File: src/rtl/pipe_pkg.sv
// Shared types, constants and helpers for the 5-stage pipeline sequencer.
package pipe_pkg;

  localparam int REG_AW_DEF = 5;
  localparam int REG_ZERO   = 0;

  localparam logic [0:0] ST_RUN  = 1'b0;
  localparam logic [0:0] ST_MDIV = 1'b1;

  typedef enum logic [0:0] {
    RUN  = 1'b0,
    MDIV = 1'b1
  } state_e;

  function automatic int cnt_w(input int lat);
    return $clog2(lat);
  endfunction

endpackage

File: src/rtl/pipe_ctrl_hazard_detect.sv
// Load-use hazard compare: a load in EX whose destination feeds the ID instruction.
module hazard_detect
  import pipe_pkg::*;
#(
  parameter int REG_AW = REG_AW_DEF
) (
  input  logic [REG_AW-1:0] id_rs1,
  input  logic [REG_AW-1:0] id_rs2,
  input  logic              id_rs1_used,
  input  logic              id_rs2_used,
  input  logic              ex_valid,
  input  logic              ex_mem_read,
  input  logic [REG_AW-1:0] ex_rd,
  output logic              ld_use
);

  logic rs1_hit;
  logic rs2_hit;

  assign rs1_hit = id_rs1_used && (id_rs1 == ex_rd);
  assign rs2_hit = id_rs2_used && (id_rs2 == ex_rd);
  // x0 is hardwired to zero, so a load targeting it never produces a dependency.
  assign ld_use  = ex_valid && ex_mem_read && (ex_rd != REG_AW'(REG_ZERO)) &&
                   (rs1_hit || rs2_hit);

endmodule

File: src/rtl/pipe_ctrl.sv
// Pipeline sequencer: enables/flushes for PC, IF/ID, ID/EX, EX/MEM, MEM/WB.
// Optional performance counters are built when PIPE_PERF_CNT_EN is defined.
module pipe_ctrl
  import pipe_pkg::*;
#(
  parameter int MDIV_LAT = 4,
  parameter int REG_AW   = REG_AW_DEF
) (
  input  logic              clk,
  input  logic              rst,
  input  logic [REG_AW-1:0] id_rs1,
  input  logic [REG_AW-1:0] id_rs2,
  input  logic              id_rs1_used,
  input  logic              id_rs2_used,
  input  logic              ex_valid,
  input  logic [REG_AW-1:0] ex_rd,
  input  logic              ex_mem_read,
  input  logic              ex_mdiv_start,
  input  logic              ex_branch_taken,
  input  logic              mem_wait,
`ifdef PIPE_PERF_CNT_EN
  output logic [31:0]       stall_cycles,
  output logic [31:0]       flush_events,
`endif
  output logic              pc_en,
  output logic              if_en,
  output logic              id_en,
  output logic              ex_en,
  output logic              mem_en,
  output logic              id_flush,
  output logic              ex_flush,
  output logic              mem_flush,
  output logic              mdiv_done
);

  localparam int CW = cnt_w(MDIV_LAT);

  logic [0:0]    state;
  logic [0:0]    state_nxt;
  logic [CW-1:0] cnt;
  logic [CW-1:0] cnt_nxt;
  logic          ld_use;

  hazard_detect #(.REG_AW(REG_AW)) u_hazard (
    .id_rs1      (id_rs1),
    .id_rs2      (id_rs2),
    .id_rs1_used (id_rs1_used),
    .id_rs2_used (id_rs2_used),
    .ex_valid    (ex_valid),
    .ex_mem_read (ex_mem_read),
    .ex_rd       (ex_rd),
    .ld_use      (ld_use)
  );

  always_comb begin
    pc_en     = 1'b1;
    if_en     = 1'b1;
    id_en     = 1'b1;
    ex_en     = 1'b1;
    mem_en    = 1'b1;
    id_flush  = 1'b0;
    ex_flush  = 1'b0;
    mem_flush = 1'b0;
    mdiv_done = 1'b0;
    state_nxt = state;
    cnt_nxt   = cnt;
    if (rst) begin
      {pc_en, if_en, id_en, ex_en, mem_en} = 5'b00000;
      {id_flush, ex_flush, mem_flush}      = 3'b111;
    end else if (state == ST_RUN) begin
      if (mem_wait) begin
        {pc_en, if_en, id_en, ex_en, mem_en} = 5'b00000;
      end else if (ex_valid && ex_branch_taken) begin
        id_flush = 1'b1;
        ex_flush = 1'b1;
      end else if (ex_valid && ex_mdiv_start) begin
        {pc_en, if_en, id_en, ex_en} = 4'b0000;
        mem_flush = 1'b1;
        state_nxt = ST_MDIV;
        cnt_nxt   = CW'(MDIV_LAT - 1);
      end else if (ld_use) begin
        pc_en    = 1'b0;
        if_en    = 1'b0;
        ex_flush = 1'b1;
      end
    end else begin
      // MUL/DIV holds EX; a memory wait freezes everything including the countdown.
      if (mem_wait) begin
        {pc_en, if_en, id_en, ex_en, mem_en} = 5'b00000;
      end else begin
        {pc_en, if_en, id_en, ex_en} = 4'b0000;
        if (cnt == CW'(1)) begin
          mdiv_done = 1'b1;
          ex_en     = 1'b1;
          state_nxt = ST_RUN;
          cnt_nxt   = '0;
        end else begin
          mem_flush = 1'b1;
          cnt_nxt   = cnt - CW'(1);
        end
      end
    end
  end

  always_ff @(posedge clk) begin
    if (rst) begin
      state <= ST_RUN;
      cnt   <= '0;
    end else begin
      state <= state_nxt;
      cnt   <= cnt_nxt;
    end
  end

`ifdef PIPE_PERF_CNT_EN
  // id_flush outside reset is raised only by a taken-branch flush.
  always_ff @(posedge clk) begin
    if (rst) begin
      stall_cycles <= '0;
      flush_events <= '0;
    end else begin
      if (!pc_en)   stall_cycles <= stall_cycles + 32'd1;
      if (id_flush) flush_events <= flush_events + 32'd1;
    end
  end
`endif

endmodule

File: config.mk
export PLATFORM = asap7
export DESIGN_NAME = pipe_ctrl
export DESIGN_NICKNAME = d
export VERILOG_FILES = /design/src/rtl/pipe_pkg.sv /design/src/rtl/pipe_ctrl_hazard_detect.sv /design/src/rtl/pipe_ctrl.sv
export SDC_FILE = /design/constraint.sdc
export NUM_CORES = 1
export LEC_CHECK = 0
export ABC_AREA = 1
export CORE_AREA = 1 1 5.1 5.3
export CORNER = BC
export CTS_CLUSTER_DIAMETER = 50
export CTS_CLUSTER_SIZE = 24
export DETAILED_ROUTE_END_ITERATION = 16
export DIE_AREA = 0 0 6.1 6.3
export DONT_BUFFER_PORTS = 1
export PLACE_DENSITY = 0.63
export SKIP_CTS_REPAIR_TIMING = 1
export SYNTH_ARGS = -nofsm -noshare
export SYNTH_HDL_FRONTEND = slang
export SYNTH_SLANG_ARGS = --single-unit
File: constraint.sdc
# times in ps, capacitances in fF
create_clock -name clk -period 170 [get_ports clk]
set_clock_uncertainty 20 [all_clocks]
set_input_delay 8.5 -clock clk [delete_from_list [all_inputs] [get_ports clk]]
set_output_delay 8.5 -clock clk [all_outputs]
set_load 2 [all_outputs]
==> results.sh, run 1 <==
export IMPL_outcome="finished with violations"
export IMPL_violations="hold timing, setup timing"
export IMPL_power_density_nw_per_um2=13200
export IMPL_cts_tree="built"
export IMPL_fin_crit_ps=170
export IMPL_setup_ws_ps=-0.0766
export IMPL_num_fill_cells=107
export IMPL_wl_um=139
export IMPL_seqCellArea_um2=0.889
export IMPL_final_cell_mix="NAND2x1 (14), BUFx2 (12), XNOR2x1 (10)"
export IMPL_final_antenna_net_count=0
export IMPL_final_period_utilization_pct=100
export IMPL_grt_pass1_vias=515
export IMPL_fin_util_pct=56.0
export IMPL_relSlewSlack_pct=89.8
export IMPL_start_util_pct=43.9
export IMPL_finalSetupTns_ps=-0.0766
export IMPL_clk_pin_slew_ps=7
export IMPL_cts_root_buffer="BUFx2"
export IMPL_power_total_mw=0.121
export IMPL_start_kind="register"
export IMPL_chipHeight_um=6.30
export IMPL_grt_max_degree=7
export IMPL_arrival_ps=142
export IMPL_port_buffers=0
export IMPL_drt_wirelength_per_cell_um=1.34
export IMPL_setup_worst_path_class="reg -> out"
export IMPL_worst_hold_slack_ps=-0.838
export IMPL_setup_viol=1
export IMPL_overflow=0
export IMPL_gp_congestion=0.486
export IMPL_cts_buffers=3
export IMPL_yosysSeqAreaShare_pct=12.1
export IMPL_hold_viol=1
export IMPL_layout_drive_gt1_share_pct=35.1
export IMPL_p_leak_nw=5.81
export IMPL_synth_warnings=1
export IMPL_clock_sinks=3
export IMPL_clock_latency_ps=25
export IMPL_remaining_drc_errors=0
export IMPL_place_area_um2=7.92
export IMPL_num_vias=512
export IMPL_rows=15
export IMPL_via_per_inst=4.92
export IMPL_layout_nets=99
export IMPL_dp_hpwl_um=114
export IMPL_synth_avg_cell_area_um2=0.116
export IMPL_core_area_um2=16.4
export IMPL_netlist_instances=62
export IMPL_grt_usage_pct=4.31
export IMPL_crit_required_ps=142
export IMPL_slew_violations=0
export IMPL_cts_buffer_depth=2
export IMPL_syn_nets=86
export IMPL_worstMarginPinSlew_ps=32.5
export IMPL_die_w_um=6.10
export IMPL_rsz0062_at_grt="true"
export IMPL_syn_area_um2=7.20
export IMPL_hold_path_class="in -> reg"
export IMPL_ir_drop_v=0.00280
export IMPL_drt_iter0_drc=6
export IMPL_area_growth_synth_to_final_pct=27.5
export IMPL_final_common_cell="NAND2x1"
export IMPL_ys_seq_elements=3
export IMPL_die_area_um2=38.4
export IMPL_synth_distinct_cells=21
export IMPL_ctsHtreeMaxLevel=1
export IMPL_grt_pass1_wl_um=212
export IMPL_first_pass_iters=2
export IMPL_multi_input_area_um2=5.89
export IMPL_fmax_mhz=5880
export IMPL_maxCapViolCount=0
export IMPL_antennaDiodeCount=0
export IMPL_io_pins=33
export IMPL_fin_area_um2=9.19
export IMPL_end_kind="output pin"
export IMPL_crit_fanout=4
## cell usage after synthesis, drive strengths merged
| master | instances | area [µm²] |
|---|---|---|
| AND2 | 3 | 0.321 |
| AND3 | 2 | 0.190 |
| AND4 | 1 | 0.102 |
| AO21 | 4 | 0.365 |
| AOI21 | 3 | 0.350 |
| AOI211 | 1 | 0.175 |
| BUF | 2 | 0.160 |
| DFFHQN | 3 | 0.875 |
| INV | 9 | 0.452 |
| NAND2 | 14 | 1.22 |
| NOR2 | 4 | 0.408 |
| NOR3 | 3 | 0.481 |
| OAI21 | 3 | 0.350 |
| XNOR2 | 10 | 1.75 |
## registers in the layout (all words and copies together), names as in the netlist
register  flops
state         1
cnt           2
## metrics by stage
stage	worst slack (ps)	hold WS, ps	cells
2_1_floorplan	25.1	-6.52	62
3_3_place_gp	20.8	-16.1	90
3_5_place_dp	18.8	-16.0	90
4_1_cts	-8.44	-42.9	94
5_1_grt	-4.69	0.952	104
6_report	-0.0766	-0.838	104
## routing by layer
metal	GRT usage, %	part of all wire (%)	routed length, µm
M6	0	0	0
M4	3.33	12	17
M3	7.08	47	66
M7	0	0	0
M5	2.83	9.4	13
M2	8.42	29	41
## logic make-up (layout without fill, tap and decap cells)
family	after synthesis	in the layout	synth area share, %
and+or+nand+nor	27	27	37.9
AOI/OAI and AO/OA	11	11	17.2
buffers and inverters	11	23	8.50
xor gates and xnor gates	10	10	24.3
DFF	3	3	12.1
## layout make-up
cell class              count  area share [%]
flip-flops and latches      3            9.68
clock buffers               4            3.17
well taps                  30            9.52
inverters                   9            5.24
repair buffers             10            8.25
multi-input cells          48            64.1
## critical path, cell delays in order (launching register included)
cell,delay [ps]
DFFHQNx2,49
BUFx3,18
NOR2x2,8
AND3x4,20
AO21x1,20
## report_power, final
part | switching, mW | internal [mW]
combinational | 0.0219 | 0.0230
sequential | 0.00204 | 0.0290
clock | 0.0142 | 0.0307
## final timing paths
check	from	depth (start not counted)	slack, ps	to
max	state	4	-0.08	ex_en
min	ex_branch_taken	5	-0.8	cnt[0]
min reg2reg	cnt[1]	2	43	cnt[1]
max reg2reg	state	5	18	cnt[1]
Power figures use the tool's default switching activity.
==> run 2: changes to the inputs <==
--- a/config.mk
+++ b/config.mk
@@ -6,15 +6,15 @@
 export NUM_CORES = 1
 export LEC_CHECK = 0
 export ABC_AREA = 1
-export CORE_AREA = 1 1 5.1 5.3
+export CORE_UTILIZATION = 45
 export CORNER = BC
 export CTS_CLUSTER_DIAMETER = 50
 export CTS_CLUSTER_SIZE = 24
 export DETAILED_ROUTE_END_ITERATION = 16
-export DIE_AREA = 0 0 6.1 6.3
 export DONT_BUFFER_PORTS = 1
-export PLACE_DENSITY = 0.63
+export PLACE_DENSITY = 0.64
 export SKIP_CTS_REPAIR_TIMING = 1
+export SLEW_MARGIN = 10
 export SYNTH_ARGS = -nofsm -noshare
 export SYNTH_HDL_FRONTEND = slang
 export SYNTH_SLANG_ARGS = --single-unit
==> run 2 against run 1 <==
Against the previous run: the flow finishes with violations (hold timing); combinational power is 8.9% lower; non-clock buffer count is 7 lower; sequential power is 1% lower; core utilization is 0.75 points higher; power is 4.0% lower; wire length is 8.6% lower; flip-flop and latch count stayed put; largest power group is now clock; critical path depth is 1 higher; design area is 7.9% lower; via count is 2.0% lower; clock power is 1% lower.
==> results.sh, run 2 (same netlist as run 1, synthesis figures left out) <==
export IMPL_setup_worst_path_class="reg -> out"
export IMPL_first_pass_iters=1
export IMPL_slew_violations=0
export IMPL_min_from="rst"
export IMPL_fin_crit_ps=167
export IMPL_dp_hpwl_um=113
export IMPL_p_leak_nw=5.31
export IMPL_grt_util_m3_pct=6.49
export IMPL_wl_um=127
export IMPL_cts_buffers=3
export IMPL_die_area_um2=36.0
export IMPL_clock_sinks=3
export IMPL_worst_hold_slack_ps=-42.6
export IMPL_via_per_inst=5.28
export IMPL_drt_wirelength_per_cell_um=1.34
export IMPL_antennaDiodeCount=0
export IMPL_ir_drop_v=0.00300
export IMPL_remaining_drc_errors=0
export IMPL_end_kind="output pin"
export IMPL_relSlewSlack_pct=90.7
export IMPL_fmax_mhz=5980
export IMPL_gp_congestion=0.498
export IMPL_outcome="finished with violations"
export IMPL_die_w_um=6
export IMPL_grt_usage_pct=4.51
export IMPL_crit_required_ps=142
export IMPL_placed_cells=88
export IMPL_grt_pass1_vias=503
export IMPL_core_area_um2=14.9
export IMPL_clk_pin_slew_ps=7
export IMPL_setup_viol=0
export IMPL_layout_nets=92
export IMPL_final_antenna_net_count=0
export IMPL_maxCapViolCount=0
export IMPL_rsz0062_at_grt="true"
export IMPL_drt_iter0_drc=0
export IMPL_final_cell_mix="NAND2x1 (14), XNOR2x1 (10), INVx1 (6)"
export IMPL_port_buffers=0
export IMPL_largest_registers="cnt (2), state (1)"
export IMPL_cts_tree="built"
export IMPL_io_pins=33
export IMPL_rows=14
export IMPL_cts_buffer_depth=2
export IMPL_timing_rr_start="state"
export IMPL_place_area_um2=7.86
export IMPL_area_growth_synth_to_final_pct=17.4
export IMPL_top_usage_layer="M2"
export IMPL_arrival_ps=139
export IMPL_fin_area_um2=8.46
export IMPL_worstMarginPinSlew_ps=29.8
export IMPL_largest_reg_flops=2
export IMPL_layout_drive_gt1_share_pct=26.9
export IMPL_num_vias=502
export IMPL_hold_viol=3
export IMPL_crit_start="state"
export IMPL_final_common_cell="NAND2x1"
export IMPL_start_util_pct=48.3
export IMPL_largest_register="cnt"
export IMPL_power_density_nw_per_um2=13700
export IMPL_overflow=0
export IMPL_grt_pass1_wl_um=195
export IMPL_use_m2_pct=8.47
export IMPL_m4_usage_pct=3.02
export IMPL_start_kind="register"
export IMPL_finalNonFillerCells=95
export IMPL_final_period_utilization_pct=98.3
export IMPL_chipHeight_um=6
export IMPL_crit_fanout=4
export IMPL_grt_max_degree=7
export IMPL_violations="hold timing"
export IMPL_ctsHtreeMaxLevel=1
export IMPL_hold_path_class="in -> reg"
export IMPL_clock_latency_ps=25
export IMPL_cts_root_buffer="BUFx2"
-- run 2: cell type report --
type	count	area, µm²
clock buffer	4	0.292
inverter	9	0.467
fill	104	6.44
sequential	3	0.889
timing repair buffer	3	0.262
tap	28	0.816
multi-input combinational	48	5.73
-- run 2: path summary, 6_finish.rpt --
path / to / slack (ps) / cells after the start
hold reg to reg: cnt[1] / 28 / 1
setup / recovery: ex_flush / 3 / 5
setup reg to reg: cnt[1] / 32 / 4
hold / removal: cnt[0] / -43 / 1
-- run 2: per-stage QoR --
step	total power, mW	hold slack, ps	util, %	setup slack (ps)	TNS, ps
final	0.116	-42.6	56.8	2.91	0
after detailed placement	0.0699	-16.1	52.7	19.1	0
after floorplan	0.0704	-6.52	-	25.1	0
after global routing	0.121	-43.8	56.8	-1.92	-1.92
after global placement	0.0698	-16.2	52.7	20.9	0
after CTS	0.115	-43.0	54.7	-8.24	-8.24
-- run 2: worst max-delay path: stages (launching register included) --
cell and delay (ps):
DFFHQNx2 49, INVx2 13, NOR2x1 12, AO21x2 22
INVx2 7, OAI21x1 10
-- run 2: power by group --
| group | leakage [nW] | internal (mW) | switching [mW] | total (mW) |
|---|---|---|---|---|
| Sequential | 0.536 | 0.0290 | 0.00168 | 0.0307 |
| Combinational | 4.60 | 0.0209 | 0.0200 | 0.0409 |
| Clock | 0.174 | 0.0307 | 0.0137 | 0.0444 |
| Total | 5.31 | 0.0806 | 0.0354 | 0.116 |
-- run 2: per-layer routing --
metal	vias to the layer above	wire, µm
M7	-	0
M6	0	0
M5	0	22
M4	27	18
M3	51	45
M2	235	40
M1	189	-
==> run 3: changes to the inputs <==
--- a/config.mk
+++ b/config.mk
@@ -6,6 +6,7 @@
 export NUM_CORES = 1
 export LEC_CHECK = 0
 export ABC_AREA = 1
+export CORE_MARGIN = 3
 export CORE_UTILIZATION = 45
 export CORNER = BC
 export CTS_CLUSTER_DIAMETER = 50
==> constraint.sdc (replaced) <==
# times in ps, capacitances in fF
create_clock -name clk -period 170 [get_ports clk]
set_clock_uncertainty 20 [all_clocks]
set_input_delay 0 -clock clk [delete_from_list [all_inputs] [get_ports clk]]
set_output_delay 0 -clock clk [all_outputs]
set_load 2 [all_outputs]
==> run 3 against run 2 <==
Against the previous run: the run now ends clean; critical path type unchanged; design area rose by 5.9%; combinational power rose by 13%; sequential power hardly changed; critical endpoint unchanged; global-route usage decreased by 2.1 points; fmax increased by 2.4%; power increased by 5.1%.
==> results.sh, run 3 (same netlist as run 1, synthesis figures left out) <==
export IMPL_fin_crit_ps=163
export IMPL_ir_drop_v=0.00242
export IMPL_final_common_cell="NAND2x1"
export IMPL_worstMarginPinSlew_ps=30.7
export IMPL_cts_buffer_depth=2
export IMPL_num_vias=515
export IMPL_clock_power_share_pct=37.1
export IMPL_port_buffers=0
export IMPL_crit_required_ps=150
export IMPL_rows=13
export IMPL_drt_iter0_drc=5
export IMPL_clk_pin_slew_ps=7
export IMPL_setup_ws_ps=6.90
export IMPL_layout_drive_gt1_share_pct=33.3
export IMPL_p_leak_nw=5.78
export IMPL_p_sw_share_pct=32.0
export IMPL_hold_path_class="in -> reg"
export IMPL_largest_registers="cnt (2), state (1)"
export IMPL_cts_tree="built"
export IMPL_drt_wirelength_per_cell_um=1.93
export IMPL_die_area_um2=100
export IMPL_largest_reg_flops=2
export IMPL_antennaDiodeCount=0
export IMPL_wl_um=195
export IMPL_cts_root_buffer="BUFx2"
export IMPL_largest_register="cnt"
export IMPL_die_w_um=10
export IMPL_first_pass_iters=2
export IMPL_end_kind="output pin"
export IMPL_hold_viol=0
export IMPL_switching_power_mw=0.0391
export IMPL_grt_usage_pct=2.38
export IMPL_crit_fanout=4
export IMPL_final_period_utilization_pct=95.9
export IMPL_arrival_ps=143
export IMPL_maxCapViolCount=0
export IMPL_start_util_pct=52.1
export IMPL_clock_sinks=3
export IMPL_grt_max_degree=7
export IMPL_p_int_mw=0.0829
export IMPL_fmax_mhz=6130
export IMPL_pwr_share_comb_pct=37.8
export IMPL_overflow=0
export IMPL_io_pins=33
export IMPL_clock_latency_ps=25
export IMPL_start_kind="register"
export IMPL_fin_area_um2=8.95
export IMPL_placed_cells=86
export IMPL_area_growth_synth_to_final_pct=24.3
export IMPL_worst_hold_slack_ps=2.22
export IMPL_finalNonFillerCells=101
export IMPL_chipHeight_um=10
export IMPL_dp_hpwl_um=179
export IMPL_p_seq_share_pct=25.1
export IMPL_layout_nets=100
export IMPL_place_area_um2=7.80
export IMPL_gp_congestion=0.482
export IMPL_remaining_drc_errors=0
export IMPL_cts_buffers=3
export IMPL_power_density_nw_per_um2=13600
export IMPL_relSlewSlack_pct=90.4
export IMPL_final_cell_mix="NAND2x1 (14), BUFx2 (13), XNOR2x1 (10)"
export IMPL_outcome="finished clean"
export IMPL_fin_util_pct=64.7
export IMPL_rsz0062_at_grt="false"
export IMPL_core_area_um2=13.8
export IMPL_setup_worst_path_class="reg -> out"
export IMPL_setup_viol=0
export IMPL_grt_pass1_vias=514
export IMPL_grt_pass1_wl_um=274
export IMPL_dp_slack_ps=24.6
export IMPL_ctsHtreeMaxLevel=1
export IMPL_final_antenna_net_count=0
export IMPL_slew_violations=0
export IMPL_via_per_inst=5.10
## run 3: cell types whose count changed in the layout (fill, tap and decap cells not counted)
cell | previous run | this run
INVx1 | 6 | 7
BUFx3 | 3 | 2
INVx2 | 2 | 1
BUFx2 | 4 | 13
## run 3: metrics by stage
stage	total power [mW]	setup TNS, ps
floorplan	0.0704	0
global placement	0.0703	0
detailed placement	0.0705	0
CTS	0.116	-2.84
global route	0.127	0
finish	0.122	0
## run 3: routing by layer
metal / track usage [%] / up-vias / wire, µm
M3: 3.16 / 41 / 66
M1: - / 206 / -
M2: 3.30 / 248 / 57
M6: 0 / 0 / 0
M5: 2.57 / 0 / 31
M7: 0 / - / 0
M4: 3.28 / 20 / 40
## run 3: final cells by class
class | count | area [µm²]
timing repair buffer | 11 | 0.831
tap | 26 | 0.758
fill | 93 | 4.88
multi-input combinational | 48 | 5.73
sequential | 3 | 0.889
clock buffer | 4 | 0.292
inverter | 9 | 0.452
## run 3: final timing paths
kind,from,slack (ps),end,cells past startpoint
setup / recovery,state,7,ex_flush,5
hold / removal,mem_wait,2,state,5
setup reg to reg,state,22,cnt[1],5
hold reg to reg,cnt[1],42,cnt[1],2
## run 3: power by group through the flow
stage               Clock (mW)  Combinational [mW]  Sequential (mW)
CTS                     0.0456              0.0394           0.0307
floorplan                    0              0.0394           0.0310
global placement             0              0.0391           0.0312
detailed placement           0              0.0393           0.0312
finish                  0.0452              0.0461           0.0307
global route            0.0475              0.0484           0.0308
## run 3: critical path, stage by stage (launching register included)
cell and delay (ps):
DFFHQNx2 48, INVx2 14, NOR2x1 12, AO21x2 23
INVx1 9, OAI21x1 11
